## config.mk

```make
export PLATFORM = asap7
export DESIGN_NAME = down_counter8
export DESIGN_NICKNAME = d
export VERILOG_FILES = /design/src/rtl/counter_pkg.sv /design/src/rtl/seg7_decode.sv /design/src/rtl/down_counter8.sv
export SDC_FILE = /design/constraint.sdc
export NUM_CORES = 1
export LEC_CHECK = 0
export BUFFER_PORTS_ARGS = -buffer_cell BUFx2_ASAP7_75t_R
export CAP_MARGIN = 20
export CORE_UTILIZATION = 40
export CORNER = TC
export DETAILED_ROUTE_END_ITERATION = 12
export GPL_ROUTABILITY_DRIVEN = 0
export PLACE_DENSITY = 0.61
export SLEW_MARGIN = 5
export SYNTH_ARGS = -nofsm -noshare
export SYNTH_HDL_FRONTEND = slang
export SYNTH_SLANG_ARGS = --single-unit
export TNS_END_PERCENT = 30
```

## constraint.sdc

```tcl
# times in ps, capacitances in fF
create_clock -name CLK -period 351 [get_ports CLK]
set_input_delay 35.1 -clock CLK [delete_from_list [all_inputs] [get_ports CLK]]
set_output_delay 35.1 -clock CLK [all_outputs]
set_load 0.5 [all_outputs]
```

## src/rtl/counter_pkg.sv

```systemverilog
// Shared constants for the down_counter8 slice: seven-segment patterns and count modes.
// Segment patterns are {g,f,e,d,c,b,a}, active-low.
package counter_pkg;

    localparam int unsigned Q_W   = 3;
    localparam int unsigned SEG_W = 7;

    localparam logic [Q_W-1:0] Q_MAX = 3'd7;

    localparam logic [SEG_W-1:0] SEG_0     = 7'b1000000;
    localparam logic [SEG_W-1:0] SEG_1     = 7'b1111001;
    localparam logic [SEG_W-1:0] SEG_2     = 7'b0100100;
    localparam logic [SEG_W-1:0] SEG_3     = 7'b0110000;
    localparam logic [SEG_W-1:0] SEG_4     = 7'b0011001;
    localparam logic [SEG_W-1:0] SEG_5     = 7'b0010010;
    localparam logic [SEG_W-1:0] SEG_6     = 7'b0000010;
    localparam logic [SEG_W-1:0] SEG_7     = 7'b1111000;
    localparam logic [SEG_W-1:0] SEG_BLANK = 7'b1111111;

    localparam logic MODE_WRAP = 1'b0;
    localparam logic MODE_STOP = 1'b1;

endpackage

```

## src/rtl/seg7_decode.sv

```systemverilog
// Combinational 3-bit value to active-low seven-segment pattern {g,f,e,d,c,b,a}.
module seg7_decode
    import counter_pkg::*;
(
    input  logic [Q_W-1:0]   value,
    output logic [SEG_W-1:0] seg
);

    always_comb begin
        seg = SEG_BLANK;
        case (value)
            3'd0: seg = SEG_0;
            3'd1: seg = SEG_1;
            3'd2: seg = SEG_2;
            3'd3: seg = SEG_3;
            3'd4: seg = SEG_4;
            3'd5: seg = SEG_5;
            3'd6: seg = SEG_6;
            3'd7: seg = SEG_7;
            default: seg = SEG_BLANK;
        endcase
    end

endmodule

```

## src/rtl/down_counter8.sv

```systemverilog
// 3-bit down counter advanced by a DIV_N-cycle prescaler, with wrap/stop modes and load.
// Define DOWN_COUNTER8_DISPLAY_EN to drive oDisplay from the seven-segment decoder.
module down_counter8
    import counter_pkg::*;
#(
    parameter int unsigned DIV_N = 100000000
) (
    input  logic             CLK,
    input  logic             rst_n,
    input  logic             iEn,
    input  logic             iLoad,
    input  logic [2:0]       iData,
    input  logic             iMode,
    output logic [2:0]       oQ,
    output logic             oBorrow,
    output logic             oZero,
    output logic [6:0]       oDisplay
);

    localparam int unsigned     PRE_W    = (DIV_N > 1) ? $clog2(DIV_N) : 1;
    localparam logic [PRE_W-1:0] PRE_LAST = PRE_W'(DIV_N - 1);

    logic [PRE_W-1:0] pre;
    logic             tick;
    logic [Q_W-1:0]   q;
    logic             borrow;

    assign tick = (pre == PRE_LAST);

    // Free-running prescaler; a load restarts the interval so the next tick is a full period away.
    always_ff @(posedge CLK) begin
        if (!rst_n || iLoad || tick) begin
            pre <= '0;
        end else begin
            pre <= pre + PRE_W'(1);
        end
    end

    always_ff @(posedge CLK) begin
        if (!rst_n) begin
            q      <= '0;
            borrow <= 1'b0;
        end else if (iLoad) begin
            q      <= iData;
            borrow <= 1'b0;
        end else if (tick && iEn) begin
            if (q != '0) begin
                q      <= q - Q_W'(1);
                borrow <= 1'b0;
            end else if (iMode == MODE_WRAP) begin
                q      <= Q_MAX;
                borrow <= 1'b1;
            end else begin
                borrow <= 1'b0;
            end
        end else begin
            borrow <= 1'b0;
        end
    end

    assign oQ      = q;
    assign oBorrow = borrow;
    assign oZero   = (q == '0);

`ifdef DOWN_COUNTER8_DISPLAY_EN
    seg7_decode u_seg7_decode (
        .value (q),
        .seg   (oDisplay)
    );
`else
    assign oDisplay = SEG_BLANK;
`endif

endmodule

```

======== Word-level counts from Yosys, hierarchy flattened ========
Cells that the tools add are included.
Widths: inputs -> output; s select.
storage, ports and cells
  bits in registers ....................... 31
  output and inout bits ................... 12
  bits of input ports ..................... 8
  logic and storage cells ................. 23
cells by class
  eq/ne operators ......................... 2
  bitwise gates (word level) .............. 2
  $add $sub $neg .......................... 2
  multiplexer cells ....................... 5
  reductions and logical operators ........ 9
operators with widths
  operator               number
  $add 27x1->27 const B  1
  $eq 27x27->1 const B   1
  $mux 3                 4
  $reduce_or 4->1        1
  $logic_not 3->1        1
  $ne 3x2->1 const B     1
  $reduce_bool 3->1      1
  $sub 3x1->3 const B    1
  $logic_or 1x1->1       2
  $not 1->1              2
  $reduce_and 2->1       1
  $reduce_bool 2->1      1
  $logic_and 1x1->1      1
  $logic_not 1->1        1
  $mux 1                 1

======== Longest topological paths before layout ========
Gate-level depths: netlist of run 1.
  depth in word-level cells ............... 4
  mapped depth ............................ 7
  gate-level depth less buffers ........... 5

======== Worst setup path before layout of run 1 ========
No wires, ideal clock.
  kind .................................... reg2reg
  start ................................... register pre[0]
  end ..................................... register pre[18]
  arrival ................................. 286.0 ps
  buffers on the path ..................... 1
  clock period less this slack ............ 303.3 ps
  stages on the path, launching flop included .. 7
  slack ................................... 47.7 ps
  setup time .............................. 17.2 ps
  cell sequence ........................... DFFHQNx1 OR4x2 OR3x1 BUFx6f OR5x1 XOR2x2 AND2x2
on the way
  word-level cells in the longest chain between the ends .. 2
  elaborated cells between the ends (all ways) .. 3
ends and longest elaborated chain
  item                                                                   line                 RTL
  start: declaration                                                     down_counter8.sv:23  logic [PRE_W-1:0] pre;
  start signal: assignment                                               down_counter8.sv:35  pre <= pre + PRE_W'(1);
  parallel branches: the longest is 2 deep, another holds $add 27x1->27  -
Several ways; the timed one is not identified.
A chain may end at the register's enable or synchronous reset.

======== Worst setup path after layout of run 1 ========
  start ................................... register pre[0]
  end ..................................... register pre[20]
Same word-level chain as after synthesis.

==> results.md, run 1 <==
* Clock transition at path regs at 29 ps
* Die ar. at 87.0 µm²
* Fin area at 24.0 µm²
* Number of nets in the layout at 181
* Post-layout power at 184 µW
* Starting DRT DRC Count at 8
* Total number of placement rows at 26
* Relative slew slack at 0.788
* Post-CTS setup buffer count at 0
* Number of global-route vias before repair at 1252
* RSZ-0062 raised after global routing: no
* Total placed cells including tap cells at 218
* Run status: finished, final reports clean
* Post-placement cell area at 23.3 µm²
* Area growth from synthesis to layout at 11.7%
* Detailed-routing iteration count for the pre-antenna-repair pass at 2
* Placeable core area at 51.2 µm²
* R2r setup slk at 30 ps
* Post-CTS Resized at 0
* Power per cell area at 7650 nW/µm²
* Period Utilization, post-route at 0.914
* M3 wire length at 144 µm
* Fmax at 3.12 GHz
* Sum of routed wire length over all layers at 319 µm
* Setup ws final at 30.1 ps
* Initial Utilization at 0.420
* Clk buf depth at 2
* Distinct cells, synth at 25
* Clock latency at the later pin of the worst-skew pair at 50 ps
* Cell count of the worst hold path at 3
* Minimum clock period at 321 ps
* Average instance area after synthesis at 0.136 µm²
* WL M4 at 21 µm
* Final number of setup-violating endpoints at 0
* CP Launch Point: pre[0]
* Total half-perimeter wirelength after legalization and detailed placement at 242 µm
* Worst setup EP type: register
* Die extent in x at 9.33 µm
* All-Layer GR Usage at 0.0468
* Origin of the worst min-delay path: iMode
* Hold Violations, Final at 0
* Final Non-Filler Cells at 225
* Quantity of hold-fixing buffers added after cts at 0
* Critical Path Fanout Max at 14
* Sink Count at 31
* H-tree levels at 2
* Number of buffers created by CTS at 5
* Synth Cell Area at 21.5 µm²
* First-pass GRT wire length at 520 µm
* CP startpoint kind: register
* Commonest cells after routing, fill and taps aside: DFFHQNx1 (31), BUFx2 (17), AND3x1 (15)
* IR drop worst, VDD at 1.52 mV
* Cell with the biggest individual delay on the critical path: DFFHQNx1
* Arrival time worst endpoint at 359 ps
* Fraction of final layout cells with drive strength greater than 1 at 0.341
* Drc violations at 0
* Crit path cell chain: OR4x2 -> OR3x1 -> OR3x2 -> XOR2x2 -> AND2x2
* Slew at the pin closest to its max-slew limit at 67.9 ps
* Clock tree from TritonCTS: built
* Worst Path Class, Setup: reg2reg
* Die extent in y at 9.33 µm
* Required time of the worst setup path at 389 ps
* Post-detailed-route count of antenna-violating nets at 0
* Portion of the post-synthesis area used by sequential elements at 0.421
* IO Port Bufs at 12
* Final setup skew at 5.28 ps
* Per-cell via count in the routed design at 6.08
* I/O pins at 20
* Gr ovfl total at 0
* Most frequent standard cell in the layout excluding fill and tap cells: DFFHQNx1
* Inserted Diodes at 0
* Number of warnings issued by yosys at 1
* Filler cell count at 240
* Largest incremental delay on the critical path at 72 ps
* Cell at the root of the clock tree: BUFx2
* Setup Total Neg Slack at 0 ps
* Reg-to-reg startpoint: pre[0]
* Routed wire per std cell at 1.42 µm
* Synthesized netlist cell count at 158
* Worst setup timing slack at the placement stage at 33.0 ps
* Via count of the routed design at 1369
* Length of routed wiring on M2 at 135 µm
* Class of the tightest hold or removal check: in2reg
* Number of pins with negative max-slew slack in the final report at 0
* Yosys reg bits at 31
* MaxCap Viol Count at 0
* Leakage power of the design at 0.0208 µW
* Reg2reg path depth at 5
* Largest net degree at the start of global routing at 20
path summary, 6_finish.rpt:
| kind | to |
|---|---|
| worst min register to register | pre[7] |
| worst max register to register | pre[20] |
| worst min-delay path | oBorrow |
| worst max-delay path | pre[20] |
critical path: cells and delay by family, from the launching register on:
kind          cells  cell delay, ps
simple gates      4             189
flops             1              72
xor+xnor          1              44
area by class of cell:
class / instances / area, µm² / share of cell area
tie: 7 / 0.306 / 0.0128
tap: 52 / 1.52 / 0.0632
sequential: 31 / 9.04 / 0.377
inverter: 8 / 0.350 / 0.0146
clock buffer: 7 / 0.685 / 0.0286
multi-input combinational: 105 / 10.9 / 0.457
timing repair buffer: 15 / 1.14 / 0.0474
layer usage:
| layer | vias up | part of all wire | track usage |
|---|---|---|---|
| M3 | 58 | 0.45 | 0.0825 |
| M2 | 720 | 0.42 | 0.103 |
| M7 | - | 0 | 0 |
| M1 | 571 | - | - |
| M4 | 20 | 0.066 | 0.0188 |
| M6 | 0 | 0 | 0 |
| M5 | 0 | 0.056 | 0.0274 |
report_power, final:
part / leakage, µW / internal [µW] / total (µW) / switching [µW]
clock network: 0.000784 / 31.6 / 65.9 / 34.3
registers: 0.00681 / 105 / 106 / 1.53
logic: 0.0132 / 5.83 / 11.3 / 5.47
total: 0.0208 / 142 / 184 / 41.3
cells in the mapped netlist:
cell      instances  area (µm²)
OAI21x1          11        1.28
OR2x2             4       0.350
BUFx2            11       0.802
AOI21x1           3       0.350
DFFHQNx1         31        9.04
TIEHIx1           1      0.0437
NAND2x1          11       0.962
OR4x1             5       0.510
OR4x2             3       0.350
OR2x4             2       0.233
BUFx6f            2       0.292
XOR2x2            6       0.962
AND3x2            1       0.102
OR3x1             9       0.787
INVx1             8       0.350
AND3x1           15        1.31
OA211x2           5       0.583
OR3x2             1       0.102
NOR3x1            2       0.321
AND2x2            8       0.700
AO21x1            3       0.262
OR5x1             5       0.583
OA21x2            7       0.714
AND4x1            3       0.306
XNOR2x1           1       0.175
through the flow:
| step | hold slack (ps) | utilization |
|---|---|---|
| 4_1_cts | 9.48 | 0.469 |
| 3_3_place_gp | 66.9 | 0.455 |
| 3_5_place_dp | 66.3 | 0.455 |
| 6_report | 10.9 | 0.469 |
| 2_1_floorplan | 41.5 | - |
| 5_1_grt | 9.39 | 0.469 |
state kept, by name, indices dropped and copies added, names as in the netlist:
name,cells
oBorrow,1
oQ,3
pre,27
kinds of logic (layout without fill, tap and decap cells):
group	after synthesis	count (layout)	share of synthesized area
AND/OR/NAND/NOR	69	69	0.308
flip-flops	31	31	0.421
AO/OA/AOI/OAI	29	29	0.149
buffers and inverters	21	30	0.0672
XOR/XNOR	7	7	0.0530
other	1	7	0.00204
Note: power is estimated with default switching activity, not from simulation.
==> run 2, diff against run 1 <==
CORE_ASPECT_RATIO = 2   (was default)
==> results.md, run 2 (same netlist as run 1, synthesis figures left out) <==
* Power per cell area at 8200 nW/µm²
* Final setup skew at 4.47 ps
* Number of nets in the layout at 180
* MaxCap Viol Count at 0
* Post-CTS Resized at 0
* Number of global-route vias before repair at 1297
* Starting DRT DRC Count at 22
* Sequential cell area at 9.04 µm²
* H-tree levels at 2
* Most frequent standard cell in the layout excluding fill and tap cells: DFFHQNx1
* I/O pins at 20
* Initial Utilization at 0.408
* M2 track demand over resource in global routing at 0.0885
* Clock transition at path regs at 31 ps
* Die extent in y at 12.4 µm
* Clock tree from TritonCTS: built
* Final Non-Filler Cells at 249
* Inserted Diodes at 0
* Hold Violations, Final at 0
* Total half-perimeter wirelength after legalization and detailed placement at 227 µm
* Sequential power share at 0.521
* Total placed cells including tap cells at 241
* Register containing the most flip-flops in the final layout: pre
* Clk buf depth at 2
* All-Layer GR Usage at 0.0448
* Critical Path Fanout Max at 14
* Run status: finished, final reports clean
* Relative slew slack at 0.740
* Cell Int Power at 160 µW
* Drc violations at 0
* Arrival time worst endpoint at 348 ps
* Part of the total power dissipated in combinational logic at 0.054
* Area growth from synthesis to layout at 15.9%
* Die ar. at 88.8 µm²
* Post-detailed-route count of antenna-violating nets at 0
* Fmax at 3.24 GHz
* Quantity of hold-fixing buffers added after cts at 0
* Placeable core area at 52.6 µm²
* Via count of the routed design at 1355
* Gr ovfl total at 0
* CP startpoint kind: register
* Worst Path Class, Setup: reg2reg
* Fraction of final layout cells with drive strength greater than 1 at 0.341
* IR drop worst, VDD at 3.88 mV
* Die extent in x at 7.18 µm
* Number of pins with negative max-slew slack in the final report at 0
* GR Layer Usage M4 at 0.0181
* Period Utilization, post-route at 0.880
* Layer with the highest usage: M2
* Switching Fraction at 0.213
* M3 usage at 0.0863
* Final number of setup-violating endpoints at 0
* Leakage power of the design at 0.0212 µW
* Largest net degree at the start of global routing at 26
* Cell at the root of the clock tree: BUFx2
* Filler cell count at 293
* Commonest cells after routing, fill and taps aside: DFFHQNx1 (31), BUFx2 (17), AND3x1 (15)
* Area occupied by multi-input gates at 10.9 µm²
* Per-cell via count in the routed design at 5.44
* Flip-flop count of the largest register, all copies and words added at 27
* Setup Total Neg Slack at 0 ps
* Minimum clock period at 309 ps
* Routed wire per std cell at 1.21 µm
* Worst setup EP type: register
* First-pass GRT wire length at 519 µm
* Required time of the worst setup path at 390 ps
* Sink Count at 31
* RSZ-0062 raised after global routing: no
* Detailed-routing iteration count for the pre-antenna-repair pass at 2
* Hold slack at 7.18 ps
* Slew at the pin closest to its max-slew limit at 83.1 ps
* Number of buffers created by CTS at 5
* Class of the tightest hold or removal check: in2reg
* Share of power burned in the clock network at 0.425
* R2r setup slk at 42 ps
* Total number of placement rows at 38
* Post-CTS setup buffer count at 0
* Psw at 43.5 µW
* Clock latency at the later pin of the worst-skew pair at 51 ps
* Sum of routed wire length over all layers at 302 µm
* IO Port Bufs at 12
run 2: through the flow:
step	power (µW)	area, µm²	util	setup slack [ps]
detailed placement	122	23.9	0.454	44.7
global placement	122	23.9	0.454	48.0
global route	209	24.9	0.473	33.3
CTS	205	24.9	0.473	42.5
floorplan	120	21.7	-	47.7
finish	204	24.9	0.473	42.1
run 2: area by class of cell:
class                           instances  share of cell area
Clock buffer                            8              0.0393
Inverter                                8              0.0141
Multi-Input combinational cell        105               0.440
Sequential cell                        31               0.363
Tap cell                               76              0.0890
Tie cell                                7              0.0123
Timing Repair Buffer                   14              0.0422
run 2: critical path, cell delays in order (launching register included):
cell	delay (ps)
DFFHQNx1	72
OR4x2	59
OR3x1	39
OR3x2	59
XOR2x2	45
AND2x2	19
run 2: power by group through the flow:
stage / sequential, µW / clock, µW / combinational (µW)
after floorplan: 111 / 0 / 9.23
after global placement: 111 / 0 / 11.0
after detailed placement: 111 / 0 / 11.0
after CTS: 106 / 87.6 / 11.1
after global routing: 106 / 91.1 / 11.7
final: 106 / 86.7 / 11.0
run 2: worst paths after layout:
check                            start       to  cells after the start
worst min-delay path             iMode  oBorrow                      3
worst max register to register  pre[0]  pre[20]                      5
worst min register to register  pre[7]   pre[7]                      2
worst max-delay path            pre[0]  pre[20]                      5
run 2: metal layers:
| layer | part of all wire | wire, µm |
|---|---|---|
| M7 | 0 | 0 |
| M6 | 0 | 0 |
| M2 | 0.40 | 121 |
| M4 | 0.040 | 12 |
| M3 | 0.49 | 147 |
| M5 | 0.066 | 20 |
